**src/rtl/hdlc_tx_framer_pkg.sv**
```systemverilog
// hdlc_pkg: shared definitions for the HDLC transmit framer and the
// reusable CRC-16/X.25 engine.
//   - state_t          : framer FSM states
//   - HDLC_FLAG        : opening/closing flag octet
//   - HDLC_ABORT       : abort octet (a 0 followed by seven 1s, LSB first)
//   - FCS_POLY/FCS_INIT: reflected CRC-16/X.25 polynomial and seed
//   - STUFF_LIMIT      : run of 1s after which a 0 is inserted
//   - fcs16Step()      : one bit-serial CRC update
package hdlc_pkg;

  typedef enum logic [2:0] {
    ST_IDLE,
    ST_START_FLAG,
    ST_DATA,
    ST_FCS,
    ST_END_FLAG,
    ST_ABORT
  } state_t;

  localparam logic [7:0]  HDLC_FLAG   = 8'h7E;
  localparam logic [7:0]  HDLC_ABORT  = 8'hFE;
  localparam logic [15:0] FCS_POLY    = 16'h8408;
  localparam logic [15:0] FCS_INIT    = 16'hFFFF;
  localparam logic [2:0]  STUFF_LIMIT = 3'd5;

  // Reflected CRC update: the register shifts towards bit 0 and the
  // polynomial is folded in whenever the outgoing bit differs from the data.
  function automatic logic [15:0] fcs16Step(input logic [15:0] crc, input logic dataBit);
    logic feedback;
    feedback  = crc[0] ^ dataBit;
    fcs16Step = {1'b0, crc[15:1]} ^ (feedback ? FCS_POLY : 16'h0000);
  endfunction

endpackage

```
**src/rtl/hdlc_tx_framer_if.sv**
```systemverilog
// hdlc_tx_framer_if: Tx-buffer handshake and serial line bundle.
//   Upstream -> framer : Tx_Enable, Tx_DataAvail, Tx_Data[7:0], Tx_AbortFrame
//   Framer -> upstream : Tx_RdBuff, Tx, Tx_Busy, Tx_Done, Tx_AbortedTrans
// master is the buffer/controller side, slave is the framer.
interface hdlc_tx_framer_if;

  logic       Tx_Enable;
  logic       Tx_DataAvail;
  logic [7:0] Tx_Data;
  logic       Tx_AbortFrame;
  logic       Tx_RdBuff;
  logic       Tx;
  logic       Tx_Busy;
  logic       Tx_Done;
  logic       Tx_AbortedTrans;

  modport master (
    output Tx_Enable, Tx_DataAvail, Tx_Data, Tx_AbortFrame,
    input  Tx_RdBuff, Tx, Tx_Busy, Tx_Done, Tx_AbortedTrans
  );

  modport slave (
    input  Tx_Enable, Tx_DataAvail, Tx_Data, Tx_AbortFrame,
    output Tx_RdBuff, Tx, Tx_Busy, Tx_Done, Tx_AbortedTrans
  );

endinterface

```
**src/rtl/hdlc_fcs16.sv**
```systemverilog
// hdlc_fcs16: bit-serial CRC-16/X.25 register, shared by Tx and Rx paths.
//   Clk, Rst : clock and asynchronous active-high reset (reset = FCS_INIT)
//   i_init   : reload FCS_INIT on the next edge
//   i_en     : fold i_bit into the CRC on the next edge (wins over i_init)
//   i_bit    : serial data bit
//   o_crc    : current CRC register (not complemented)
module hdlc_fcs16
  import hdlc_pkg::*;
(
  input  logic        Clk,
  input  logic        Rst,
  input  logic        i_init,
  input  logic        i_en,
  input  logic        i_bit,
  output logic [15:0] o_crc
);

  logic [15:0] r_crc;

  // An update takes priority so a caller may seed and feed in one place
  // without worrying about ordering; otherwise the register holds.
  always_ff @(posedge Clk or posedge Rst) begin
    if (Rst) begin
      r_crc <= FCS_INIT;
    end else if (i_en) begin
      r_crc <= fcs16Step(r_crc, i_bit);
    end else if (i_init) begin
      r_crc <= FCS_INIT;
    end
  end

  assign o_crc = r_crc;

endmodule

```
**src/rtl/hdlc_tx_framer.sv**
```systemverilog
// hdlc_tx_framer: bit-serial HDLC transmit framer.
//   Clk, Rst : clock (one line bit per cycle), async active-high reset
//   bus      : hdlc_tx_framer_if.slave
//              in : Tx_Enable, Tx_DataAvail, Tx_Data[7:0] (show-ahead), Tx_AbortFrame
//              out: Tx_RdBuff (pop strobe), Tx (serial, LSB first), Tx_Busy,
//                   Tx_Done, Tx_AbortedTrans
// Parameter FCS_EN (default 1) appends the complemented CRC-16/X.25 before
// the closing flag. Frame: flag, stuffed data, stuffed FCS, flag; the line
// idles at 1. An abort replaces the rest of the frame with 8'hFE.
module hdlc_tx_framer
  import hdlc_pkg::*;
#(
  parameter int FCS_EN = 1
)
(
  input  logic            Clk,
  input  logic            Rst,
  hdlc_tx_framer_if.slave bus
);

  state_t      r_state;
  logic [15:0] r_shift;
  logic [4:0]  r_bitCnt;
  logic [2:0]  r_ones;
  logic        r_tx;
  logic        r_rdPend;
  logic        r_rdBuff;
  logic        r_busy;
  logic        r_done;
  logic        r_aborted;

  logic        w_abortNow;
  logic        w_stuffNow;
  logic        w_boundary;
  logic        w_load;
  logic        w_crcEn;
  logic        w_crcInit;
  logic        w_crcBit;
  logic [15:0] w_crc;
  logic [15:0] w_fcsWord;
  logic [2:0]  w_onesInc;

  // r_bitCnt counts bits already placed on the line for the current octet
  // (or 16-bit FCS word), so a boundary is reached once the last bit is out.
  assign w_abortNow = bus.Tx_AbortFrame && (r_state != ST_IDLE) && (r_state != ST_ABORT);
  assign w_stuffNow = ((r_state == ST_DATA) || (r_state == ST_FCS)) && (r_ones == STUFF_LIMIT);
  assign w_boundary = (r_bitCnt == ((r_state == ST_FCS) ? 5'd16 : 5'd8));
  assign w_load     = !w_abortNow && !w_stuffNow && w_boundary && bus.Tx_DataAvail &&
                      ((r_state == ST_START_FLAG) || (r_state == ST_DATA));
  assign w_crcEn    = !w_abortNow &&
                      (w_load || ((r_state == ST_DATA) && !w_stuffNow && !w_boundary));
  assign w_crcBit   = w_load ? bus.Tx_Data[0] : r_shift[0];
  assign w_crcInit  = (r_state == ST_IDLE) || (r_state == ST_END_FLAG) || (r_state == ST_ABORT);
  assign w_fcsWord  = ~w_crc;
  assign w_onesInc  = r_ones + 3'd1;

  // The CRC sees exactly the unstuffed data bits, fed on the same edge that
  // drives each bit onto the line; it is reseeded outside the frame body.
  hdlc_fcs16 u_fcs16 (
    .Clk    (Clk),
    .Rst    (Rst),
    .i_init (w_crcInit),
    .i_en   (w_crcEn),
    .i_bit  (w_crcBit),
    .o_crc  (w_crc)
  );

  // Framer FSM. Every edge drives the next line bit into r_tx. A new octet's
  // bit 0 goes out on the edge that loads it, the remainder shifts from
  // r_shift. Abort is checked first so it beats byte load, end-of-data and
  // closing-flag completion. Inserted zeros hold r_shift and r_bitCnt, which
  // is what lets a stuffed octet simply take one more cycle.
  always_ff @(posedge Clk or posedge Rst) begin
    if (Rst) begin
      r_state   <= ST_IDLE;
      r_shift   <= 16'h0000;
      r_bitCnt  <= 5'd0;
      r_ones    <= 3'd0;
      r_tx      <= 1'b1;
      r_rdPend  <= 1'b0;
      r_rdBuff  <= 1'b0;
      r_busy    <= 1'b0;
      r_done    <= 1'b0;
      r_aborted <= 1'b0;
    end else begin
      r_rdBuff  <= r_rdPend;
      r_rdPend  <= 1'b0;
      r_done    <= 1'b0;
      r_aborted <= 1'b0;
      if (w_abortNow) begin
        r_state   <= ST_ABORT;
        r_busy    <= 1'b1;
        r_tx      <= HDLC_ABORT[0];
        r_shift   <= {9'd0, HDLC_ABORT[7:1]};
        r_bitCnt  <= 5'd1;
        r_aborted <= 1'b1;
      end else begin
        case (r_state)
          ST_IDLE: begin
            r_tx     <= 1'b1;
            r_bitCnt <= 5'd0;
            if (bus.Tx_Enable && bus.Tx_DataAvail) begin
              r_state  <= ST_START_FLAG;
              r_busy   <= 1'b1;
              r_tx     <= HDLC_FLAG[0];
              r_shift  <= {9'd0, HDLC_FLAG[7:1]};
              r_bitCnt <= 5'd1;
              r_ones   <= 3'd0;
            end
          end
          ST_START_FLAG, ST_DATA: begin
            if (w_stuffNow) begin
              r_tx   <= 1'b0;
              r_ones <= 3'd0;
            end else if (w_boundary) begin
              if (bus.Tx_DataAvail) begin
                r_state  <= ST_DATA;
                r_tx     <= bus.Tx_Data[0];
                r_shift  <= {9'd0, bus.Tx_Data[7:1]};
                r_bitCnt <= 5'd1;
                r_ones   <= bus.Tx_Data[0] ? w_onesInc : 3'd0;
                r_rdPend <= 1'b1;
              end else if (FCS_EN != 0) begin
                r_state  <= ST_FCS;
                r_tx     <= w_fcsWord[0];
                r_shift  <= {1'b0, w_fcsWord[15:1]};
                r_bitCnt <= 5'd1;
                r_ones   <= w_fcsWord[0] ? w_onesInc : 3'd0;
              end else begin
                r_state  <= ST_END_FLAG;
                r_tx     <= HDLC_FLAG[0];
                r_shift  <= {9'd0, HDLC_FLAG[7:1]};
                r_bitCnt <= 5'd1;
              end
            end else begin
              r_tx     <= r_shift[0];
              r_shift  <= {1'b0, r_shift[15:1]};
              r_bitCnt <= r_bitCnt + 5'd1;
              r_ones   <= ((r_state == ST_DATA) && r_shift[0]) ? w_onesInc : 3'd0;
            end
          end
          ST_FCS: begin
            if (w_stuffNow) begin
              r_tx   <= 1'b0;
              r_ones <= 3'd0;
            end else if (w_boundary) begin
              r_state  <= ST_END_FLAG;
              r_tx     <= HDLC_FLAG[0];
              r_shift  <= {9'd0, HDLC_FLAG[7:1]};
              r_bitCnt <= 5'd1;
            end else begin
              r_tx     <= r_shift[0];
              r_shift  <= {1'b0, r_shift[15:1]};
              r_bitCnt <= r_bitCnt + 5'd1;
              r_ones   <= r_shift[0] ? w_onesInc : 3'd0;
            end
          end
          ST_END_FLAG, ST_ABORT: begin
            if (w_boundary) begin
              r_state  <= ST_IDLE;
              r_tx     <= 1'b1;
              r_busy   <= 1'b0;
              r_bitCnt <= 5'd0;
              r_done   <= (r_state == ST_END_FLAG);
            end else begin
              r_tx     <= r_shift[0];
              r_shift  <= {1'b0, r_shift[15:1]};
              r_bitCnt <= r_bitCnt + 5'd1;
            end
          end
          default: begin
            r_state <= ST_IDLE;
            r_tx    <= 1'b1;
            r_busy  <= 1'b0;
          end
        endcase
      end
    end
  end

  assign bus.Tx              = r_tx;
  assign bus.Tx_RdBuff       = r_rdBuff;
  assign bus.Tx_Busy         = r_busy;
  assign bus.Tx_Done         = r_done;
  assign bus.Tx_AbortedTrans = r_aborted;

endmodule

```
**src/flat_wrapper.sv**
```systemverilog
// flat-port wrapper written by rule: the top's interface ports become plain ports
module hdlc_tx_framer_flat import hdlc_pkg::*;
#(
  parameter int FCS_EN = 1
)
  (Clk, Rst, bus_Tx_Enable, bus_Tx_DataAvail, bus_Tx_Data, bus_Tx_AbortFrame, bus_Tx_RdBuff, bus_Tx, bus_Tx_Busy, bus_Tx_Done, bus_Tx_AbortedTrans);
  hdlc_tx_framer_if bus_i ();
  input  logic Clk;
  input  logic Rst;
  input wire logic [$bits(bus_i.Tx_Enable)-1:0] bus_Tx_Enable;
  input wire logic [$bits(bus_i.Tx_DataAvail)-1:0] bus_Tx_DataAvail;
  input wire logic [$bits(bus_i.Tx_Data)-1:0] bus_Tx_Data;
  input wire logic [$bits(bus_i.Tx_AbortFrame)-1:0] bus_Tx_AbortFrame;
  output wire logic [$bits(bus_i.Tx_RdBuff)-1:0] bus_Tx_RdBuff;
  output wire logic [$bits(bus_i.Tx)-1:0] bus_Tx;
  output wire logic [$bits(bus_i.Tx_Busy)-1:0] bus_Tx_Busy;
  output wire logic [$bits(bus_i.Tx_Done)-1:0] bus_Tx_Done;
  output wire logic [$bits(bus_i.Tx_AbortedTrans)-1:0] bus_Tx_AbortedTrans;
  assign bus_i.Tx_Enable = bus_Tx_Enable;
  assign bus_i.Tx_DataAvail = bus_Tx_DataAvail;
  assign bus_i.Tx_Data = bus_Tx_Data;
  assign bus_i.Tx_AbortFrame = bus_Tx_AbortFrame;
  assign bus_Tx_RdBuff = bus_i.Tx_RdBuff;
  assign bus_Tx = bus_i.Tx;
  assign bus_Tx_Busy = bus_i.Tx_Busy;
  assign bus_Tx_Done = bus_i.Tx_Done;
  assign bus_Tx_AbortedTrans = bus_i.Tx_AbortedTrans;
  hdlc_tx_framer #(.FCS_EN(FCS_EN)) u_core (.Clk(Clk), .Rst(Rst), .bus(bus_i));
endmodule
```
**config.mk**
```make
export PLATFORM = ihp-sg13g2
export DESIGN_NAME = hdlc_tx_framer_flat
export DESIGN_NICKNAME = d
export VERILOG_FILES = /design/src/rtl/hdlc_tx_framer_pkg.sv /design/src/rtl/hdlc_tx_framer_if.sv /design/src/rtl/hdlc_fcs16.sv /design/src/rtl/hdlc_tx_framer.sv /design/src/flat_wrapper.sv
export SDC_FILE = /design/constraint.sdc
export NUM_CORES = 1
export LEC_CHECK = 0
export BUFFER_PORTS_ARGS = -buffer_cell sg13g2_buf_2
export CAP_MARGIN = 15
export CORE_MARGIN = 30
export CORE_UTILIZATION = 31
export CTS_BUF_LIST = sg13g2_buf_8
export CTS_CLUSTER_DIAMETER = 100
export DETAILED_ROUTE_END_ITERATION = 16
export MAX_ROUTING_LAYER = Metal4
export PLACE_DENSITY = 0.54
export RECOVER_POWER = 100
export SYNTH_ARGS = -nofsm -noshare
export SYNTH_HDL_FRONTEND = slang
export SYNTH_SLANG_ARGS = --single-unit
```
**constraint.sdc**
```tcl
create_clock -name Clk -period 2.1 [get_ports Clk]
set_clock_uncertainty 0.1 [all_clocks]
set_input_delay 0.315 -clock Clk [delete_from_list [all_inputs] [get_ports Clk]]
set_output_delay 0.315 -clock Clk [all_outputs]
set_load 0.02 [all_outputs]
```
**ihp-sg13g2_excerpts/config.mk**
```make
# Some lines of ihp-sg13g2/config.mk
# The design's config.mk overrides what is set with ?=.
export DONT_USE_CELLS += \
sg13g2_lgcp_1 \
sg13g2_sighold \
sg13g2_slgcp_1 \
sg13g2_dfrbp_2
export IO_PLACER_V ?= Metal2
export IO_PLACER_H ?= Metal3
export MIN_ROUTING_LAYER    ?= Metal2
export MAX_ROUTING_LAYER    ?= Metal5
```
**ihp-sg13g2_excerpts/tech.lef**
```lef
# Some lines of ihp-sg13g2/lef/sg13g2_tech.lef
LAYER Metal2
  TYPE ROUTING ;
  DIRECTION VERTICAL ;
  PITCH 0.48 ;
  WIDTH 0.20 ;
END Metal2
LAYER Metal3
  TYPE ROUTING ;
  DIRECTION HORIZONTAL ;
  PITCH 0.42 ;
  WIDTH 0.20 ;
END Metal3
LAYER Metal4
  TYPE ROUTING ;
  DIRECTION VERTICAL ;
  PITCH 0.48 ;
  WIDTH 0.20 ;
END Metal4
LAYER Metal5
  TYPE ROUTING ;
  DIRECTION HORIZONTAL ;
  PITCH 0.42 ;
  WIDTH 0.20 ;
END Metal5
# Some lines of ihp-sg13g2/lef/sg13g2_stdcell.lef
SITE CoreSite
  CLASS CORE ;
  SIZE 0.48 BY 3.78 ;
END CoreSite
```
**ihp-sg13g2_excerpts/setRC.tcl**
```tcl
# Some lines of ihp-sg13g2/setRC.tcl
# Resistance in kohm and capacitance in pF, per um of wire. Final timing uses extracted values instead.
set_layer_rc -layer Metal2 -resistance 2.53519E-03 -capacitance 1.69121E-04
set_layer_rc -layer Metal3 -resistance 1.54329E-03 -capacitance 1.82832E-04
set_layer_rc -layer Metal4 -resistance 6.31424E-04 -capacitance 1.66454E-04
set_layer_rc -layer Metal5 -resistance 6.84051E-04 -capacitance 8.57431E-05
set_wire_rc -signal -resistance 2.07259E-03 -capacitance 1.73072E-04
set_wire_rc -clock -resistance 2.48603E-03 -capacitance 1.44812E-04
```
**ihp-sg13g2_excerpts/cells.lib**
```liberty
/* Excerpt of the cell library that the flow read, with its values unchanged. It holds, for a
   selection of cell families, the type with the most instances after synthesis. It also covers part
   of the worst setup path after layout. Delay tables are given for some arcs of that path, cut to
   the rows and columns near its slews and loads. Where several tables fit an arc's edges, the
   slowest sets its delay; tables that set no delay on this path are left out. The other tables are
   samples, cut to their first index points. Other cells, attributes and tables are omitted. */
/* ihp-sg13g2/lib/sg13g2_stdcell_typ_1p20V_25C.lib */
library (sg13g2_stdcell_typ_1p20V_25C) {
  delay_model : table_lookup;
  capacitive_load_unit (1,pf);
  leakage_power_unit : "1pW";
  time_unit : "1ns";
  voltage_unit : "1V";
  nom_temperature : 25;
  nom_voltage : 1.2;
  operating_conditions (sg13g2_stdcell_typ_1p20V_25C) {
    process : 1;
    temperature : 25;
    voltage : 1.2;
  }
  power_lut_template (POWER_7x7ds1) {
    variable_1 : input_transition_time;
    variable_2 : total_output_net_capacitance;
  }
  lu_table_template (TIMING_DELAY_7x7ds1) {
    variable_1 : input_net_transition;
    variable_2 : total_output_net_capacitance;
  }
  power_lut_template (passive_POWER_7x1ds1) {
    variable_1 : input_transition_time;
  }
  cell (sg13g2_a21oi_1) {
    area : 9.072;
    pin (Y) {
      direction : "output";
      function : "!((A1*A2)+B1)";
      timing () {
        related_pin : "B1";
        timing_sense : negative_unate;
        timing_type : combinational;
        when : "(A1 * !A2)";
        cell_rise (TIMING_DELAY_7x7ds1) {
          index_1 ("0.0186, 0.0966");
          index_2 ("0.001, 0.0234, 0.039");
          values ( \
            "0.0442518, 0.177882, 0.26846", \
            "0.0714742, 0.213119, 0.303945" \
          );
        }
      }
    }
    pin (A1) {
      direction : "input";
      capacitance : 0.00301392;
    }
    pin (A2) {
      direction : "input";
      capacitance : 0.00304949;
    }
    pin (B1) {
      direction : "input";
      capacitance : 0.00287829;
    }
  }
  cell (sg13g2_a221oi_1) {
    area : 14.5152;
    pin (Y) {
      direction : "output";
      function : "!((A1*A2)+(B1*B2)+C1)";
      timing () {
        related_pin : "C1";
        timing_sense : negative_unate;
        timing_type : combinational;
        when : "(A1 * !A2 * !B1 * !B2)";
        cell_fall (TIMING_DELAY_7x7ds1) {
          index_1 ("0.0186, 0.0966, 0.174");
          index_2 ("0.001, 0.0234");
          values ( \
            "0.0250417, 0.0765425", \
            "0.0502378, 0.123184", \
            "0.0638506, 0.158274" \
          );
        }
      }
    }
    pin (A1) {
      direction : "input";
      capacitance : 0.00296655;
    }
    pin (A2) {
      direction : "input";
      capacitance : 0.00300247;
    }
    pin (B1) {
      direction : "input";
      capacitance : 0.00292453;
    }
    pin (B2) {
      direction : "input";
      capacitance : 0.00302059;
    }
    pin (C1) {
      direction : "input";
      capacitance : 0.0028559;
    }
  }
  cell (sg13g2_buf_1) {
    area : 7.2576;
    pin (X) {
      direction : "output";
      function : "A";
      timing () {
        related_pin : "A";
        timing_sense : positive_unate;
        timing_type : combinational;
        cell_fall (TIMING_DELAY_7x7ds1) {
          index_1 ("0.0186, 0.0966, 0.174");
          index_2 ("0.0234, 0.039");
          values ( \
            "0.107891, 0.142774", \
            "0.142136, 0.177085", \
            "0.163464, 0.198522" \
          );
        }
      }
    }
    pin (A) {
      direction : "input";
      capacitance : 0.00226339;
    }
  }
  cell (sg13g2_dfrbpq_1) {
    area : 48.9888;
    cell_leakage_power : 510.516;
    pin (Q) {
      direction : "output";
      function : "IQ";
      timing () {
        related_pin : "CLK";
        timing_sense : non_unate;
        timing_type : rising_edge;
        cell_fall (TIMING_DELAY_7x7ds1) {
          index_1 ("0.0186, 0.0966, 0.174");
          index_2 ("0.0234, 0.039, 0.0648");
          values ( \
            "0.209118, 0.243731, 0.300859", \
            "0.246853, 0.281603, 0.338701", \
            "0.272107, 0.306819, 0.363899" \
          );
        }
      }
    }
    pin (CLK) {
      direction : "input";
      capacitance : 0.00276968;
      internal_power () {
        rise_power (passive_POWER_7x1ds1) {
          index_1 ("0.0186, 0.0966");
          values ( \
            "0.0110468, 0.0106605" \
          );
        }
      }
    }
    pin (D) {
      direction : "input";
      capacitance : 0.00141962;
    }
    pin (RESET_B) {
      direction : "input";
      capacitance : 0.00508666;
    }
    ff (IQ,IQN) {
      clear : "RESET_B'";
      clocked_on : "CLK";
      next_state : "D";
    }
  }
  cell (sg13g2_nand2_1) {
    area : 7.2576;
    cell_leakage_power : 81.2456;
    pin (Y) {
      direction : "output";
      function : "!(A*B)";
    }
    pin (A) {
      direction : "input";
      capacitance : 0.00288593;
    }
    pin (B) {
      direction : "input";
      capacitance : 0.00297812;
    }
  }
  cell (sg13g2_o21ai_1) {
    area : 9.072;
    cell_leakage_power : 126.64;
    pin (Y) {
      direction : "output";
      function : "!((A1+A2)*B1)";
      internal_power () {
        related_pin : "B1";
        rise_power (POWER_7x7ds1) {
          index_1 ("0.0186, 0.0966");
          index_2 ("0.001, 0.0234, 0.039");
          values ( \
            "0.00172614, 0.00224959, 0.00224182", \
            "0.00156982, 0.00200902, 0.00204874" \
          );
        }
      }
    }
    pin (A1) {
      direction : "input";
      capacitance : 0.00337155;
    }
    pin (A2) {
      direction : "input";
      capacitance : 0.0033406;
    }
    pin (B1) {
      direction : "input";
      capacitance : 0.00320963;
    }
  }
  cell (sg13g2_or3_1) {
    area : 12.7008;
    pin (X) {
      direction : "output";
      function : "(A+B+C)";
      timing () {
        related_pin : "A";
        timing_sense : positive_unate;
        timing_type : combinational;
        cell_fall (TIMING_DELAY_7x7ds1) {
          index_1 ("0.0966, 0.174");
          index_2 ("0.001, 0.0234, 0.039");
          values ( \
            "0.159973, 0.235072, 0.273302", \
            "0.178827, 0.255109, 0.293378" \
          );
        }
      }
      timing () {
        related_pin : "B";
        timing_sense : positive_unate;
        timing_type : combinational;
        cell_rise (TIMING_DELAY_7x7ds1) {
          index_1 ("0.0186, 0.0966, 0.174, 0.3294, 0.6408");
          index_2 ("0.001, 0.0234, 0.039, 0.0648");
          values ( \
            "0.0619402, 0.128653, 0.172164, 0.243598", \
            "0.100845, 0.168181, 0.211721, 0.283231", \
            "0.126526, 0.195142, 0.23864, 0.310164", \
            "0.163857, 0.234807, 0.278529, 0.349822", \
            "0.215214, 0.293916, 0.336869, 0.407926" \
          );
        }
      }
    }
    pin (A) {
      direction : "input";
      capacitance : 0.00259423;
    }
    pin (B) {
      direction : "input";
      capacitance : 0.00252763;
    }
    pin (C) {
      direction : "input";
      capacitance : 0.00240308;
    }
  }
}
```
Use of the excerpt's cells after synthesis
Cells by type: o21ai_1 (count 50, area of all instances 453.6 µm²); dfrbpq_1 (count 48, area of all instances 2351.5 µm²); nand2_1 (count 37, area of all instances 268.5 µm²); a21oi_1 (count 24, area of all instances 217.7 µm²); a221oi_1 (count 10, area of all instances 145.2 µm²); buf_1 (count 9, area of all instances 65.3 µm²); or3_1 (count 3, area of all instances 38.1 µm²); types not in the excerpt (28) (count 149, area of all instances 1567.2 µm²); total (count 330, area of all instances 5107.1 µm²).

Slew, load and delay along the final worst setup path
With extracted wires. A load is pins plus wire; the timer also models wire resistance, so a delay can differ from the table's value at that load.

Path kind: flip-flop to flip-flop. Clock arrival at the launching flip-flop: 0.1771 ns.

Arcs: dfrbpq_1 (pins CLK->Q, edge in and out rise->fall, input wire delay 0.0000 ns, slew at the input 0.0313 ns, load 0.0433 pF, arc delay 0.2587 ns); buf_1 (pins A->X, edge in and out fall->fall, input wire delay 0.0004 ns, slew at the input 0.1376 ns, load 0.0295 pF, arc delay 0.1669 ns); or3_1 (pins A->X, edge in and out fall->fall, input wire delay 0.0002 ns, slew at the input 0.0980 ns, load 0.0115 pF, arc delay 0.1955 ns); a21oi_1 (pins B1->Y, edge in and out fall->rise, input wire delay 0.0001 ns, slew at the input 0.0591 ns, load 0.0358 pF, arc delay 0.2679 ns); or3_1 (pins B->X, edge in and out rise->rise, input wire delay 0.0005 ns, slew at the input 0.3131 ns, load 0.0208 pF, arc delay 0.2222 ns); or3_1 (pins B->X, edge in and out rise->rise, input wire delay 0.0001 ns, slew at the input 0.0958 ns, load 0.0301 pF, arc delay 0.1861 ns); a221oi_1 (pins C1->Y, edge in and out rise->fall, input wire delay 0.0008 ns, slew at the input 0.1293 ns, load 0.0053 pF, arc delay 0.0717 ns); a21oi_1 (pins B1->Y, edge in and out fall->rise, input wire delay 0.0001 ns, slew at the input 0.0911 ns, load 0.0023 pF, arc delay 0.0775 ns).

Arrival time: 1.6259 ns. Data required time: 2.0506 ns. Path slack: 0.4247 ns.

==> impl_metrics.tcl <==
set metrics [dict create \
    criticalPathCategory "reg -> reg" \
    finalNetCount 386 \
    arrival_ns 1.63 \
    firstDrtPassIters 4 \
    finalSetupViolations 0 \
    std_cell_rows 33 \
    io_buffers 17 \
    grt_overflow 0 \
    cts.clk_slew.worst_paths_ns 0.03 \
    power.leakage_nw 670 \
    yosysUniqueCellTypes 35 \
    max_freq_mhz 597 \
    insertion_delay_ns 0.18 \
    synth_seq_area_share_pct 46.0 \
    clock-root-buffer "buf_8" \
    fin_crit_sh_pct 79.8 \
    ir_worst_vdd_uv 7250 \
    wl_metal2_mm 5.20 \
    stdcell_count 371 \
    areaGrowthSynthToFinish_pct 6.64 \
    dieArea_mm2 0.0355 \
    hpwl_mm 8.00 \
    postRouteAntennaNets 0 \
    routed-via-count 2502 \
    grt_pass1_wl_mm 16.4 \
    place_ws_ns 0.410 \
    synth.avg_cell_area_um2 15.5 \
    fillerInstances 1069 \
    drt_iter0_markers 129 \
    cts_setup_buffers 0 \
    synth.cell_area_mm2 0.00511 \
    min_path_type "reg -> reg" \
    place_area_mm2 0.00525 \
    ys_ff_latch 48 \
    clk_path_buf_depth 2 \
    route.detailed.drc 0 \
    core-area_mm2 0.0159 \
    grt_pass1_vias 2547 \
    critPathMaxFanout 7 \
    worst_setup_path_end_kind "register" \
    die_w_um 188 \
    layout-drive-gt1-share_pct 7.82 \
    maxCapViolations 0 \
    start_kind "register" \
    placed_cells 362 \
    gp_congestion 0.597 \
    rsz0062_at_grt "no" \
    min_period_ns 1.68 \
    wl_metal3_mm 4.97 \
    post-route-cell-area_mm2 0.00545 \
    cts_inserted_buffers 9 \
    ioPinCount 18 \
    antenna_found_initial 0 \
    vias_per_cell 6.74 \
    metal4_length_um 154 \
    status "complete, no violations" \
    worstMarginPinSlew_ns 0.313 \
    worst_slack_ns 0.425 \
    start_util_pct 32.1 \
    holdBufCountCts 0 \
    netlist_instances 330 \
    cts_tree "done" \
    slew_violations 0 \
    fin_util_pct 34.2 \
    ys_warn_count 1 \
    required_ns 2.05 \
    syn_nets 343 \
    hold_viol 0 \
    slew_headroom_pct 87.5 \
    grt_max_degree 9 \
    drv_fanout 0 \
    cellPowerDensity_mw_per_mm2 526 \
    taps 0 \
    routed_wirelength_mm 10.3 \
    htree_levels 3 \
    fp.dieH_um 188 \
    postCtsResizedCells 0 \
    routedWlPerCell_um 27.8 \
    n_antenna_cell 0 \
    track_usage_pct 5.53 \
    tns_ns 0 \
    cts.sinks 48 \
]
layout make-up:
| class | count | area, um2 | share of cell area, % |
|---|---|---|---|
| flip-flops and latches | 48 | 2350 | 43.2 |
| multi-input cells | 235 | 2340 | 42.9 |
| repair buffers | 51 | 392 | 7.20 |
| clock buffers | 9 | 212 | 3.90 |
| inverters | 28 | 152 | 2.80 |
cells in the mapped netlist, drive strengths merged:
cell type   n  area (um2)
o21ai      50         454
dfrbpq     48        2350
nand2      39         290
inv        28         154
a21oi      25         232
buf        19         258
nand4      13         142
nand3      12         109
a22oi      11         119
a21o       10         127
a221oi     10         145
nor3        9        96.2
nand2b      8        78.0
nor2        8        58.1
nor4        7        76.2
and2        5        45.4
mux2        5        92.5
nor2b       5        49.0
or3         4        52.6
nand3b      3        38.1
or2         3        27.2
xnor2       3        43.5
and3        2        25.4
xor2        2        29.0
or4         1        14.5
registers in the layout, indices dropped and copies added (netlist names):
signal,flops
u_core.bus.Tx,1
u_core.r_ones,3
u_core.r_shift,15
u_core.u_fcs16.o_crc,16
u_core.r_state,3
u_core.bus.Tx_Done,1
u_core.r_rdPend,1
u_core.bus.Tx_Busy,1
u_core.r_bitCnt,5
u_core.bus.Tx_RdBuff,1
u_core.bus.Tx_AbortedTrans,1
placed cells by master (no fill, tap or decap), types with 11 or more instances in the layout:
master	netlist	final
a21oi_1	24	25
nand2_1	37	37
nand4_1	13	13
a22oi_1	11	11
dfrbpq_1	48	48
o21ai_1	50	50
inv_1	27	28
nand3_1	12	12
buf_1	9	39
buf_2	3	12
metrics by stage:
step           hold WS, ns  power [mW]
2_1_floorplan       0.0836        2.16
4_1_cts              0.102        2.89
6_report             0.102        2.86
5_1_grt              0.104        3.02
3_5_place_dp        0.0867        2.33
3_3_place_gp        0.0894        2.34
where the power goes:
group	internal (mW)	total, mW	switching [mW]
Combinational	0.286	0.830	0.544
Clock	0.315	0.547	0.231
Sequential	1.41	1.49	0.0738
Total	2.01	2.86	0.848
worst max-delay path, stage by stage (launching register included):
cell	delay, ns
dfrbpq_1	0.26
buf_1	0.17
or3_1	0.20
a21oi_1	0.27
or3_1	0.22
or3_1	0.19
a221oi_1	0.07
a21oi_1	0.08
cells by family (layout without fill, tap and decap cells):
group	after synthesis	after routing	synth area share, %
and+or+nand+nor	119	119	21.6
AOI/OAI and AO/OA	106	106	21.1
DFF	48	48	46.0
buffers and inverters	47	88	8.06
xor gates and xnor gates	5	5	1.42
muxes	5	5	1.81
path summary, 6_finish.rpt:
path	cells after the start	slack, ns	end	startpoint
max	7	0.42	u_core.r_shift[1]$_DFFE_PP0P_	u_core.r_state[0]$_DFFE_PP0P_
min	0	0.10	u_core.bus.Tx_RdBuff$_DFF_PP0_	u_core.r_rdPend$_DFF_PP0_
max reg2reg	7	0.42	u_core.r_shift[1]$_DFFE_PP0P_	u_core.r_state[0]$_DFFE_PP0P_
min reg2reg	0	0.10	u_core.bus.Tx_RdBuff$_DFF_PP0_	u_core.r_rdPend$_DFF_PP0_
max in group asynchronous	4	0.98	u_core.bus.Tx_Busy$_DFFE_PP0P_	Rst
min in group asynchronous	2	0.42	u_core.r_shift[12]$_DFFE_PP0P_	Rst
layer usage:
layer	part of all wire [%]	vias to the layer above	global-route usage, %
Metal1	-	1297	-
Metal5	0	-	-
Metal2	50	1163	9.52
Metal4	1.5	0	0
Metal3	48	42	6.74
Note: power is estimated with default switching activity, not from simulation.
